## config.mk

```make
export PLATFORM = asap7
export DESIGN_NAME = asmd_result_collector
export DESIGN_NICKNAME = d
export VERILOG_FILES = /design/src/rtl/asmd_collect_pkg.sv /design/src/rtl/result_fifo.sv /design/src/rtl/asmd_result_collector.sv
export SDC_FILE = /design/constraint.sdc
export NUM_CORES = 1
export LEC_CHECK = 0
export ABC_CLOCK_PERIOD_IN_PS = 235
export BUFFER_PORTS_ARGS = -buffer_cell BUFx2_ASAP7_75t_R
export CORE_MARGIN = 1
export CORE_UTILIZATION = 30
export CORNER = TC
export DETAILED_ROUTE_END_ITERATION = 6
export SLEW_MARGIN = 30
export SYNTH_ARGS = -nofsm -noshare
export SYNTH_HDL_FRONTEND = slang
export SYNTH_SLANG_ARGS = --single-unit
```

## constraint.sdc

```tcl
# times in ps, capacitances in fF
create_clock -name clock -period 235 [get_ports clock]
set_input_delay 47 -clock clock [delete_from_list [all_inputs] [get_ports clock]]
set_output_delay 47 -clock clock [all_outputs]
set_load 1 [all_outputs]
```

## src/rtl/asmd_collect_pkg.sv

```systemverilog
// Shared definitions for the A/E/F result collector: FSM encoding and record layout.
package asmd_collect_pkg;

  typedef enum logic {IDLE = 1'b0, RUN = 1'b1} state_t;

  // Cycle count sits at the bottom; the other fields are offsets above it.
  localparam int CYC_LSB = 0;
  localparam int A_LSB   = 0;
  localparam int E_BIT   = 4;
  localparam int TO_BIT  = 5;

  function automatic int rec_w(input int cnt_w);
    return cnt_w + 6;
  endfunction

endpackage

```

## src/rtl/result_fifo.sv

```systemverilog
// Synchronous first-word-fall-through FIFO; a push while full only lands if a pop frees a slot.
module result_fifo #(
  parameter int WIDTH = 14,
  parameter int DEPTH = 4
) (
  input  logic                     clock,
  input  logic                     reset_b,
  input  logic                     push,
  input  logic [WIDTH-1:0]         push_data,
  output logic                     full,
  input  logic                     pop,
  output logic [WIDTH-1:0]         pop_data,
  output logic                     empty,
  output logic [$clog2(DEPTH):0]   count
);
  localparam int AW = $clog2(DEPTH);

  logic [WIDTH-1:0] mem [DEPTH];
  logic [AW-1:0]    wr_ptr, rd_ptr;
  logic             do_push, do_pop;

  assign empty    = (count == '0);
  assign full     = (count == (AW+1)'(DEPTH));
  assign do_pop   = pop & ~empty;
  assign do_push  = push & (~full | do_pop);
  assign pop_data = empty ? '0 : mem[rd_ptr];

  always_ff @(posedge clock or negedge reset_b) begin
    if (!reset_b) begin
      wr_ptr <= '0;
      rd_ptr <= '0;
      count  <= '0;
    end else begin
      if (do_push) wr_ptr <= wr_ptr + 1'b1;
      if (do_pop)  rd_ptr <= rd_ptr + 1'b1;
      case ({do_push, do_pop})
        2'b10:   count <= count + 1'b1;
        2'b01:   count <= count - 1'b1;
        default: count <= count;
      endcase
    end
  end

  always_ff @(posedge clock) begin
    if (do_push) mem[wr_ptr] <= push_data;
  end

endmodule

```

## src/rtl/asmd_result_collector.sv

```systemverilog
// Measures each Start..F-rise run of the A/E/F example and queues {timeout, E, A, cycles} records.
// Optional run timeout is compiled in with `define ASMD_TIMEOUT_EN.
module asmd_result_collector
  import asmd_collect_pkg::*;
#(
  parameter int DEPTH       = 4,
  parameter int CNT_W       = 8,
  parameter int TIMEOUT_CYC = 200
) (
  input  logic                        clock,
  input  logic                        reset_b,
  input  logic                        Start,
  input  logic [3:0]                  A,
  input  logic                        E,
  input  logic                        F,
  output logic                        out_valid,
  input  logic                        out_ready,
  output logic [rec_w(CNT_W)-1:0]     out_data,
  output logic [$clog2(DEPTH):0]      fifo_count,
  output logic                        overflow,
  input  logic                        clr_ovf
);
  localparam int RW = rec_w(CNT_W);
`ifdef ASMD_TIMEOUT_EN
  localparam bit TO_EN = 1'b1;
`else
  localparam bit TO_EN = 1'b0;
`endif

  state_t           state;
  logic [CNT_W-1:0] cnt, cnt_nxt;
  logic             f_d, f_rise, to_hit, rec_push, drop;
  logic             fifo_full, fifo_empty;
  logic [RW-1:0]    rec;

  // Recorded length counts the edge that samples the completion, hence the +1.
  assign cnt_nxt  = (cnt == {CNT_W{1'b1}}) ? cnt : cnt + 1'b1;
  assign f_rise   = F & ~f_d;
  assign to_hit   = TO_EN && (int'(cnt_nxt) == TIMEOUT_CYC - 1);
  assign rec_push = (state == RUN) && !Start && (f_rise || to_hit);
  assign drop     = rec_push & fifo_full & ~out_ready;
  assign out_valid = ~fifo_empty;

  always_comb begin
    rec = '0;
    rec[CYC_LSB +: CNT_W]   = cnt_nxt;
    rec[CNT_W+A_LSB +: 4]   = A;
    rec[CNT_W+E_BIT]        = E;
    rec[CNT_W+TO_BIT]       = to_hit;
  end

  always_ff @(posedge clock or negedge reset_b) begin
    if (!reset_b) begin
      state    <= IDLE;
      cnt      <= '0;
      f_d      <= 1'b0;
      overflow <= 1'b0;
    end else begin
      f_d <= F;
      case (state)
        IDLE: if (Start) begin
          state <= RUN;
          cnt   <= '0;
        end
        RUN: begin
          if (Start)         cnt   <= '0;
          else if (rec_push) state <= IDLE;
          else               cnt   <= cnt_nxt;
        end
        default: state <= IDLE;
      endcase
      if (drop)         overflow <= 1'b1;
      else if (clr_ovf) overflow <= 1'b0;
    end
  end

  result_fifo #(.WIDTH(RW), .DEPTH(DEPTH)) u_fifo (
    .clock     (clock),
    .reset_b   (reset_b),
    .push      (rec_push),
    .push_data (rec),
    .full      (fifo_full),
    .pop       (out_ready),
    .pop_data  (out_data),
    .empty     (fifo_empty),
    .count     (fifo_count)
  );

endmodule

```

Word-level counts from Yosys, hierarchy flattened
Memories as Yosys holds them, arrays and structs flattened.
Cells that the tools add are included.
- memory bits (writable): 52
- input bits: 11
- register bits: 18
- logic and storage cells: 52
- output and inout bits: 19
- memories: 1
- bitwise operators: 11
- eq/ne operators: 6
- reductions and logical operators: 7
- add/subtract/negate cells: 5
- muxes and demuxes: 15
- memories (memory ; depth ; bits a word ; read ports ; clocked after Yosys merged registers in ; wr ports ; line ; text):
    u_fifo.mem ; 4 ; 13 ; 1 ; 0 ; 1 ; result_fifo.sv:18 ; logic [WIDTH-1:0] mem [DEPTH];
- operators with widths (cell ; number):
    2-to-1 mux 8 bit ; 4
    case mux 8 bit (2 select lines) ; 1
    2-to-1 mux 14 bit ; 1
    adder 8 x 1 -> 8 bit, second input constant ; 1
    equality test 8 bit, second input constant ; 1
    2-to-1 mux 1 bit ; 7
    case mux 3 bit (2 select lines) ; 1
    bitwise AND 1 bit ; 5
    inverter 1 bit ; 5
    adder 2 x 1 -> 2 bit, second input constant ; 2
    nonzero test 2 bit ; 2
    adder 3 x 1 -> 3 bit, second input constant ; 1
    equality test 3 bit, second input constant ; 1
    zero test 3 bit ; 1
    != test 3 bit, second input constant ; 1
    subtractor 3 x 1 -> 3 bit, second input constant ; 1
    equality test 2 x 1 -> 1 bit, second input constant ; 1
    equality test 2 bit, second input constant ; 1
    logical AND 1 bit ; 2
    != test 2 bit, second input constant ; 1
    case mux 1 bit (2 select lines) ; 1
    AND reduction 2 bit ; 1
    zero test 1 bit ; 1
    bitwise OR 1 bit ; 1

Logic depth before layout (Yosys ltp)
Gate-level depths: netlist (run 1).
- depth after elaboration: 7
- depth in mapped cells: 7
- gate-level depth less buffers: 4

By module
From an unflattened synthesis (run 1), not the netlist that was laid out.
- cell total of the unflattened synthesis: 437
- area total of the unflattened synthesis: 56.279 um2
- modules (own cells, without submodules) (module ; cells an instance ; times used ; area each (um2) ; seq. area each (um2)):
    result_fifo ; 362 ; 1 ; 46.014 ; 18.983
    asmd_result_collector ; 75 ; 1 ; 10.264 ; 4.170

Worst setup path before layout (run 1)
No wires, ideal clock.
- path type: register to register
- start point: register u_fifo.count[0]
- end point: memory u_fifo.mem[3][9] (netlist name)
- data arrival time: 240.2 ps
- library setup time: 18.9 ps
- setup slack: -24.0 ps
- stages on the path, launching flop included: 6
- clock period less this slack: 259.0 ps
- path buffers: 1
- data required time: 216.1 ps
- cells stage by stage: DFFASRHQNx1 > AND2x2 > AOI211x1 > BUFx2 > AND3x1 > OA21x2
- longest elaborated chain between the ends: 7
- elaborated cells on any way between the ends: 9
- classes of those cells: 1 x eq/ne; 2 x mux; 5 x bitwise; 1 x reduce/logical
- ends and longest elaborated chain (item ; line ; text):
    start, declared ; result_fifo.sv:14 ; output logic [$clog2(DEPTH):0] count
    start signal, assigned ; result_fifo.sv:37 ; 2'b10: count <= count + 1'b1;
    start signal, assigned ; result_fifo.sv:38 ; 2'b01: count <= count - 1'b1;
    start signal, assigned ; result_fifo.sv:39 ; default: count <= count;
    zero test 3 bit ; result_fifo.sv:22 ; assign empty = (count == '0);
    inverter 1 bit ; result_fifo.sv:24 ; assign do_pop = pop & ~empty;
    bitwise AND 1 bit ; result_fifo.sv:24 ;
    bitwise OR 1 bit * ; result_fifo.sv:25 ; assign do_push = push & (~full | do_pop);
    bitwise AND 1 bit * ; result_fifo.sv:25 ;
    2-to-1 mux 1 bit * ; result_fifo.sv:45 ; if (do_push) mem[wr_ptr] <= push_data;
    2-to-1 mux 1 bit (not written as such) * ; result_fifo.sv:45 ;
    end, declared ; result_fifo.sv:18 ;
Mark *: on every way between the ends. The rest lies on a longest branch, timed or not.

Final worst setup path (run 1)
- start point: register u_fifo.rd_ptr[0]
- end point: output port out_data[8]
- longest elaborated chain between the ends: 2
- ends and longest elaborated chain (item ; line ; text):
    start, declared ; result_fifo.sv:19 ; logic [AW-1:0] wr_ptr, rd_ptr;
    start signal, assigned ; result_fifo.sv:35 ; if (do_pop) rd_ptr <= rd_ptr + 1'b1;
    memory read (4 x 13 bit) ; n/a ;
    2-to-1 mux 14 bit ; result_fifo.sv:26 ; assign pop_data = empty ? '0 : mem[rd_ptr];
    end, declared ; asmd_result_collector.sv:18 ; output logic [rec_w(CNT_W)-1:0] out_data,
Every way passes these cells.

==> results of run 1 <==
cells by family (layout without fill, tap and decap cells):
logic type / after synthesis / after routing / synth area share, %
other: 2 / 19 / 0.161
AND/OR/NAND/NOR: 124 / 127 / 22.1
flip-flops: 70 / 70 / 40.5
XOR/XNOR: 2 / 2 / 0.591
buffers and inverters: 95 / 167 / 10.2
AO/OA/AOI/OAI: 126 / 127 / 26.4
stage by stage:
step | cells | total power, uW | hold slack (ps)
6_report | 610 | 1610 | 3.53
5_1_grt | 610 | 1670 | 2.12
2_1_floorplan | 436 | 1160 | 25.8
3_3_place_gp | 560 | 1250 | 51.9
3_5_place_dp | 560 | 1260 | 51.7
4_1_cts | 586 | 1580 | 0.285
metal layers:
metal	GRT usage, %	wire length [um]	vias up	part of all wire [%]
M2	14.2	514	2473	39
M1	-	-	1656	-
M5	2.25	33	0	2.5
M4	1.61	95	32	7.2
M3	12.3	677	207	51
M7	0	0	-	0
M6	0	0	0	0
worst max-delay path: stages (launching register included):
cell and delay (ps):
DFFASRHQNx1 66, BUFx6f 27, BUFx6f 23, NAND2x1 8
OA211x2 34, OA21x2 24, BUFx2 19
worst paths after layout:
path / slack, ps / depth (start not counted) / end / startpoint
worst min-delay path: 4 / 2 / u_fifo.count[1] / reset_b
min in group clock: 7 / 2 / f_d / F
worst max-delay path: -80 / 6 / out_data[8] / u_fifo.rd_ptr[0]
max in group asynchronous: 206 / 2 / cnt[4] / reset_b
worst min register to register: 51 / 1 / u_fifo.mem[1][5] / u_fifo.mem[1][5]
worst max register to register: -21 / 7 / u_fifo.mem[0][2] / u_fifo.count[2]
state kept, by name (all words and copies together), names as in the netlist:
name	count
f_d	1
u_fifo.mem	52
overflow	1
cnt	8
state	1
u_fifo.wr_ptr	2
u_fifo.count	3
u_fifo.rd_ptr	2
repair_timing:
action                                  CTS  global route
pin swaps                                22            21
resized for setup                        30            43
cloned                                    4            10
setup buffers                             5            13
endpoints found under the hold margin    19             1
hold buffers                              2             1
endpoints found under the setup margin   56            59
placed cells by master, fill, tap and decap left out, types with 3 or more instances in the layout:
master        n
AND2x4        3
AOI21x1      14
NAND2x2       3
INVx3         3
AO21x2        4
AO32x1        4
DFFASRHQNx1  18
OA21x2       21
AOI211x1      5
AO21x1       25
OA211x2      30
TIEHIx1      18
DFFHQNx1     52
AND3x4        3
AND2x2        4
BUFx6f       18
BUFx4         9
OR4x1         7
NAND2x1      30
OR3x1         8
OAI21x1      19
BUFx3        46
INVx1        52
AND4x1       31
BUFx12f       9
BUFx2        22
NOR2x1        7
OR3x2         3
AND5x1        3
OR5x1        16
report_power, final:
group / internal [uW] / total (uW) / switching (uW) / leakage (uW)
sequential: 562 / 652 / 89.8 / 0.0147
clock: 150 / 285 / 135 / 0.00265
combinational: 328 / 676 / 348 / 0.0480
layout make-up:
| class | instances | area [um2] |
|---|---|---|
| Tie cell | 19 | 0.831 |
| Tap cell | 98 | 2.86 |
| Multi-Input combinational cell | 256 | 28.3 |
| Clock buffer | 13 | 1.79 |
| Inverter | 56 | 2.55 |
| Timing Repair Buffer | 95 | 10.6 |
| Sequential cell | 70 | 22.0 |
| Clock inverter | 3 | 0.248 |
| Fill cell | 815 | 108 |
==> summary.md, run 1 <==
| Metric | Value |
|---|---|
| Distinct cells, synth | 31 |
| CP Max Fanout | 5 |
| Core Region | 177 um2 |
| Tot GR Track Use | 6.22% |
| Clk slew on worst S/H paths | 23 ps |
| Worst setup SP type | flip-flop |
| Number of buffers created by CTS | 9 |
| Final setup vio count | 71 |
| Yosys reg bits | 70 |
| Ratio of cells with drive above 1 in the final layout | 39.3% |
| Port bufs | 28 |
| First drt pass iteration count | 3 |
| Cell with the most instances after synthesis | INVx1 |
| DR WL/cell | 2.17 um |
| CP arrival | about 270 ps |
| Leakage | 0.0654 uW |
| Via count | approximately 4.4k |
| Ys Warns | 1 |
| Setup TNS | -1916 ps |
| Clock Latency Late Sink | 64 ps |
| Failing checks | negative setup slack |
| Worst Setup Path Type | reg -> out |
| Ant diodes | 0 |
| Initial DRC count | 117 |
| First-pass GRT wire length | 1890 um |
| Syn Inst Count | 419 |
| Worst vdd ir | 0.00538 V |
| Die width | 15.5 um |
| HP Class | in -> async |
| Slew Limit Headroom | 74.8% |
| GRT overflow | 0 |
| Root buf cell | BUFx4 |
| Post-route ant nets | 0 |
| Status | finished, violations left |
| Final instance area | roughly 69 um2 |
| RSZ-0062 raised after global routing | true |
| Die Area | 239 um2 |
| Commonest cells post-synth | INVx1 (56), DFFHQNx1 (52), AND4x1 (32), NAND2x1 (32), BUFx2 (31) |
| Largest net degree at the start of global routing | 41 |
| Area share of the largest cell type after synthesis | 27.9% |
| Asr flop ratio synth | between 20% and 30% |
| CP Capture Type | output port |
| Final hold vios | 0 |
| Most common flop cell mapped by yosys | DFFHQNx1 |
| Setup WS post-layout | -80.5 ps |
| Achievable Freq | approximately 3200 MHz |
| Number of max-cap violations | 0 |
| Dpl ws | -16.0 ps |
| Slew @ Worst Pin | around 81 ps |
| Die H | 15.5 um |
| Worst Path Required | 188 ps |
| Max Slew Vio Count | 0 |
| # H-tree levels | 3 |
| Max clock buf depth | 2 |
| Sequential area share after synthesis | about two fifths |
| Leading area contributor after synthesis | DFFHQNx1 |
| Vias/cell | 7.16 |
| Placed inst area | 60.8 um2 |
| Area contributors post-synth | DFFHQNx1 (28%), DFFASRHQNx1 (13%), OA211x2 (6.4%) |
| CTS tree | built |
| HPWL after DPL | 791 um |
| Minimum clock period | 315 ps |
| Syn_area_per_cell | 0.130 um2 |
| Final nets | 518 |
| Initial Utilization | a little under a third |
| RD Place Congestion | 0.527 |
| Post-Syn Area | 54.3 um2 |
| Final worst path period share | 134% |
| Layout area overhead | 27.4% |
| I/O pins | 30 |
| Post-Route WL | 1320 um |
| Core Rows | 49 |
| Vias in the first global route | between 3k and 4k |
| Final Util | 39.0% |
| Power Dens Cells | 23300 nW/um2 |
| DRC viols | 0 |
| Fin Clk Skew | 4.68 ps |
| Clk sinks | 70 |
Power figures use the tool's default switching activity.
==> run 2: changes to the inputs <==
--- a/config.mk
+++ b/config.mk
@@ -11,6 +11,7 @@
 export CORE_UTILIZATION = 30
 export CORNER = TC
 export DETAILED_ROUTE_END_ITERATION = 6
+export REMOVE_ABC_BUFFERS = 1
 export SLEW_MARGIN = 30
 export SYNTH_ARGS = -nofsm -noshare
 export SYNTH_HDL_FRONTEND = slang
==> run 2 against run 1 <==
The run still ends with negative setup slack unresolved; fmax is 0.19% lower; utilization is 1.3 points lower; combinational power is 7.5% lower; non-clock buffer count shrank 2; critical path depth fell by 1; clock skew grew 0.12 ps; first-iteration DRC count decreased by 43%.
==> summary.md, run 2 (same netlist as run 1, synthesis figures left out) <==
| Metric | Value |
|---|---|
| Status | finished, violations left |
| Failing checks | negative setup slack |
| Leakage | 0.0617 uW |
| Largest net degree at the start of global routing | 33 |
| Top Registers | u_fifo.mem: 52 flops, cnt: 8 flops, u_fifo.count: 3 flops |
| # H-tree levels | 3 |
| Vias/cell | 6.98 |
| Final Power | approximately 1600 uW |
| Minimum clock period | 316 ps |
| Root buf cell | BUFx4 |
| Number of max-cap violations | 0 |
| First drt pass iteration count | 2 |
| Sequential share of power | roughly two fifths |
| Clk slew on worst S/H paths | 27 ps |
| Via count | 4217 |
| CP Capture Type | output port |
| Slew Limit Headroom | 74.2% |
| Core Rows | a little under 50 |
| HP Class | in -> reg |
| Fill cell count | 851 |
| Switching power | 561 uW |
| HPWL after DPL | 806 um |
| Most frequent cells in the layout | INVx1 (53), DFFHQNx1 (52), BUFx3 (42) |
| Max clock buf depth | 2 |
| First-pass GRT wire length | 1900 um |
| Setup WS post-layout | -81.1 ps |
| Final setup vio count | 70 |
| Clock Latency Late Sink | 66 ps |
| Initial DRC count | 67 |
| Final Util | 37.8% |
| Vias in the first global route | 3745 |
| Achievable Freq | 3160 MHz |
| Core Region | 177 um2 |
| Non-filler cells, final | 604 |
| Placed insts | 571 |
| DR WL/cell | just over 2 um |
| CTS tree | built |
| Biggest register | u_fifo.mem |
| Pint | roughly 1000 uW |
| Final nets | about 510 |
| Post-Route WL | 1220 um |
| DRC viols | 0 |
| Slew @ Worst Pin | ~82 ps |
| Worst Setup Path Type | reg -> out |
| Most common cell after layout, fill and taps aside | INVx1 |
| Die Area | between 200 and 250 um2 |
| Ant diodes | 0 |
| Die H | ~15 um |
| CP Max Fanout | 32 |
| Clk sinks | 70 |
| RD Place Congestion | 0.546 |
| Post-route ant nets | 0 |
| Initial Utilization | 30.6% |
| RSZ-0062 raised after global routing | true |
| Layout area overhead | 23.3% |
| Clock share of power | 18.3% |
| Worst Path Required | 188 ps |
| Final worst path period share | 135% |
| Tot GR Track Use | 6.29% |
| Number of buffers created by CTS | 9 |
| Ratio of cells with drive above 1 in the final layout | 37.4% |
| Die width | approximately 15 um |
| Power Dens Cells | 23500 nW/um2 |
| Worst vdd ir | 0.00648 V |
| Comb pwr share | 39.8% |
| GRT overflow | 0 |
| CP arrival | 269 ps |
| Final hold vios | 0 |
| I/O pins | 30 |
| Setup TNS | -1770 ps |
| Worst setup SP type | flip-flop |
| Port bufs | 28 |
| Dpl ws | -10.6 ps |
| Fin Clk Skew | 4.80 ps |
| Sw frac | 35.7% |
| Largest register FFs | 52 |
| Max Slew Vio Count | 0 |
run 2: changes by cell type in the layout (fill, tap and decap cells not counted), sizes merged:
cell and delta:
BUF -3, OR3 -2, AO211 -1, INV +1, NAND2 -1
run 2: worst paths after layout:
| path | start | to | slack (ps) | depth (start not counted) |
|---|---|---|---|---|
| max in group asynchronous | reset_b | cnt[5] | 190 | 3 |
| min | A[3] | u_fifo.mem[2][11] | 17 | 3 |
| max | u_fifo.rd_ptr[0] | out_data[12] | -81 | 5 |
| max reg2reg | u_fifo.count[1] | u_fifo.mem[0][5] | -21 | 6 |
| min in group asynchronous | reset_b | u_fifo.count[0] | 18 | 3 |
| min reg2reg | u_fifo.mem[3][1] | u_fifo.mem[3][1] | 51 | 1 |
run 2: what timing repair did:
action / CTS / global route
hold endpoints to repair: 19 / 3
endpoints found under the setup margin: 43 / 75
hold buffers: 2 / 2
setup buffers: 10 / 0
gates cloned: 4 / 0
resized for setup: 37 / 9
pin swaps: 17 / 12
run 2: layout make-up:
class                           instances  area, um2  area share, %
Clock buffer                           12       1.63           2.44
Clock inverter                          4      0.423          0.632
Inverter                               56       2.55           3.81
Multi-Input combinational cell        252       27.2           40.6
Sequential cell                        70       22.0           32.8
Tap cell                               98       2.86           4.27
Tie cell                               19      0.831           1.24
Timing Repair Buffer                   93       9.51           14.2
run 2: power by group through the flow:
| stage | combinational, uW | clock [uW] | sequential [uW] |
|---|---|---|---|
| after floorplan | 374 | 0 | 739 |
| after global placement | 600 | 0 | 670 |
| after detailed placement | 605 | 0 | 672 |
| after CTS | 622 | 289 | 657 |
| after global routing | 662 | 302 | 666 |
| final | 625 | 287 | 658 |
run 2: layer usage:
metal,wire (um),GRT usage (%),up-vias
M5,29,1.93,0
M3,602,12.5,215
M7,0,0,-
M2,497,14.3,2336
M6,0,0,0
M1,-,-,1636
M4,89,1.87,30
run 2: stage by stage:
stage	hold WS, ps	cell area [um2]
global placement	51.7	61.8
floorplan	25.8	51.9
global route	13.4	67.0
finish	17.2	67.0
CTS	0.404	66.5
detailed placement	51.7	61.8
run 2: worst max-delay path, stage by stage (launching register included):
cell         delay [ps]
DFFASRHQNx1          69
BUFx10               38
NAND2x1              13
OA211x2              36
OA21x2               24
BUFx2                19
==> run 3: changes to the inputs <==
--- a/config.mk
+++ b/config.mk
@@ -8,10 +8,10 @@
 export ABC_CLOCK_PERIOD_IN_PS = 235
 export BUFFER_PORTS_ARGS = -buffer_cell BUFx2_ASAP7_75t_R
 export CORE_MARGIN = 1
-export CORE_UTILIZATION = 30
+export CORE_UTILIZATION = 55
 export CORNER = TC
 export DETAILED_ROUTE_END_ITERATION = 6
-export REMOVE_ABC_BUFFERS = 1
+export PLACE_DENSITY = 0.87
 export SLEW_MARGIN = 30
 export SYNTH_ARGS = -nofsm -noshare
 export SYNTH_HDL_FRONTEND = slang
==> run 3 against run 2 <==
The run still ends with negative setup slack unresolved; non-clock buffer count rose by 3; fmax fell by 2.1%; highest routed layer unchanged; via count rose by 6.3%; global-route usage rose by 3.9 points; first-iteration DRC count rose by 78%; utilization rose by 33 points; register-to-register slack got worse by 13 ps; combinational power rose by 8.2%; design area rose by 0.91%; wire length rose by 5.7%; critical path depth did not move; die area fell by 40%.
==> summary.md, run 3 (same netlist as run 1, synthesis figures left out) <==
| Metric | Value |
|---|---|
| Status | finished, violations left |
| Failing checks | negative setup slack |
| Crit path largest cell delay | ~67 ps |
| Final worst path period share | 137% |
| # H-tree levels | 3 |
| Number of buffers created by CTS | 9 |
| Max clock buf depth | 2 |
| Reg2reg path depth | 6 |
| Critical path buffers and inverters | 3 |
| Largest delay contributor family on the critical path | buffers and inverters |
| Initial DRC count | 119 |
| RSZ-0062 raised after global routing | true |
| Clk sinks | 70 |
| Worst flop-to-flop path startpoint | u_fifo.count[1] |
| Tot GR Track Use | 10.2% |
| Largest register FFs | 52 |
| Minimum clock period | ~320 ps |
| CTS tree | built |
| Achievable Freq | a little over 3000 MHz |
| Die H | 11.9 um |
| Die width | 11.9 um |
| First drt pass iteration count | 4 |
| HP Class | in -> async |
| R2R Setup Slk | -34 ps |
| I/O pins | 30 |
| Ant diodes | 0 |
| Die Area | 142 um2 |
| Max Slew Vio Count | 0 |
| First-pass GRT wire length | 1840 um |
| Initial Utilization | 56.5% |
| Worst setup SP type | flip-flop |
| DRC viols | 0 |
| M3 WL | 686 um |
| Final instance area | 67.6 um2 |
| Setup WS post-layout | -87.8 ps |
| Number of max-cap violations | 0 |
| Via count | 4482 |
| M4 wire len | about 160 um |
| Fin Hold WS | 4.73 ps |
| Comb pwr share | 42.4% |
| Layout area overhead | 24.4% |
| Most frequent cells in the layout | INVx1 (52), DFFHQNx1 (52), BUFx3 (40) |
| CP Capture Type | output port |
| Port bufs | 28 |
| Leakage | 0.0628 uW |
| Most Frequent Cell on Critical Path | BUFx6f |
| Placed inst area | 60.4 um2 |
| DR WL/cell | 2.21 um |
| Sw frac | between 30% and 40% |
| Root buf cell | BUFx2 |
| Sequential share of power | approximately two fifths |
| Clock Latency Late Sink | 66 ps |
| GRT overflow | 0 |
| Vias/cell | 7.70 |
| Slew @ Worst Pin | 102 ps |
| Post-Route WL | between 1000 and 1500 um |
| Power Dens Cells | between 20000 and 25000 nW/um2 |
| Wire length on M2 | between 300 and 400 um |
| Worst Setup Path Type | reg -> out |
| Largest net degree at the start of global routing | between 50 and 60 |
| Final hold vios | 0 |
| Final nets | 516 |
| Cell at the slowest stage of the critical path | DFFASRHQNx1 |
| Ratio of cells with drive above 1 in the final layout | 39.2% |
| CP arrival | 276 ps |
| Final Power | 1590 uW |
| Worst vdd ir | 0.00991 V |
| Slew Limit Headroom | 68.3% |
| HPWL after DPL | 733 um |
| Switching power | 580 uW |
| Worst Path Required | 188 ps |
| Pint | about 1000 uW |
| Post-route ant nets | 0 |
| RD Place Congestion | 0.562 |
| Cells along the critical path | BUFx6f -> BUFx6f -> OA211x2 -> OA21x2 -> BUFx2 |
| Core Region | 96.1 um2 |
| Worst r2r dst | u_fifo.mem[3][1] |
| Worst path depth | 5 |
| Final setup vio count | 72 |
| CP Max Fanout | 26 |
| Clock share of power | 16.5% |
| Top Registers | u_fifo.mem: 52 flops, cnt: 8 flops, u_fifo.count: 3 flops |
| Vias in the first global route | 3859 |
| Biggest register | u_fifo.mem |
| Clk slew on worst S/H paths | 40 ps |
| Fin Clk Skew | 6.35 ps |
| Core Rows | 36 |
## run 3: what timing repair did
item	4_1_cts	5_1_grt
gates resized for setup	38	21
gates cloned	4	6
endpoints found under the hold margin	20	0
pin swaps	30	21
setup endpoints to repair	47	77
hold buffers	5	0
setup buffers	12	4
## run 3: routing by layer
metal	global-route usage, %	share of wire, %
M4	2.90	13
M2	22.6	31
M6	0	0
M3	21.5	53
M5	2.68	3.2
M7	0	0
## run 3: power by group through the flow
stage	logic (uW)	registers [uW]	clock network (uW)
after CTS	608	652	262
final	676	655	264
after global placement	578	665	0
after global routing	700	661	272
after floorplan	502	662	0
after detailed placement	588	668	0
## run 3: layout make-up
cell class	count	area [um2]
Fill cell	386	28.5
Clock buffer	13	1.62
Inverter	56	2.55
Clock inverter	3	0.248
Sequential cell	70	22.0
Tie cell	19	0.831
Tap cell	72	2.10
Timing Repair Buffer	96	10.1
Multi-Input combinational cell	253	28.2
## run 3: tightest hold or removal path, stage by stage
cell   delay [ps]
BUFx2          13
BUFx2          15
BUFx2          29
## run 3: worst max-delay path by stage
stage | start | endpoint | slack (ps)
after floorplan | cnt[1] | u_fifo.mem[2][5] | -15
after global placement | Start | u_fifo.mem[0][4] | -9
after detailed placement | u_fifo.rd_ptr[0] | out_data[7] | -12
after CTS | u_fifo.rd_ptr[0] | out_data[3] | -89
after global routing | u_fifo.rd_ptr[0] | out_data[4] | -94
final | u_fifo.rd_ptr[0] | out_data[3] | -88
## run 3: through the flow
step | setup slack (ps) | setup TNS [ps] | instances | util (%)
2_1_floorplan | -14.8 | -308 | 436 | -
3_3_place_gp | -9.46 | -137 | 536 | 62.9
3_5_place_dp | -11.7 | -228 | 536 | 62.9
4_1_cts | -88.6 | -2721 | 573 | 68.5
5_1_grt | -94.4 | -2810 | 582 | 70.3
6_report | -87.8 | -2354 | 582 | 70.3
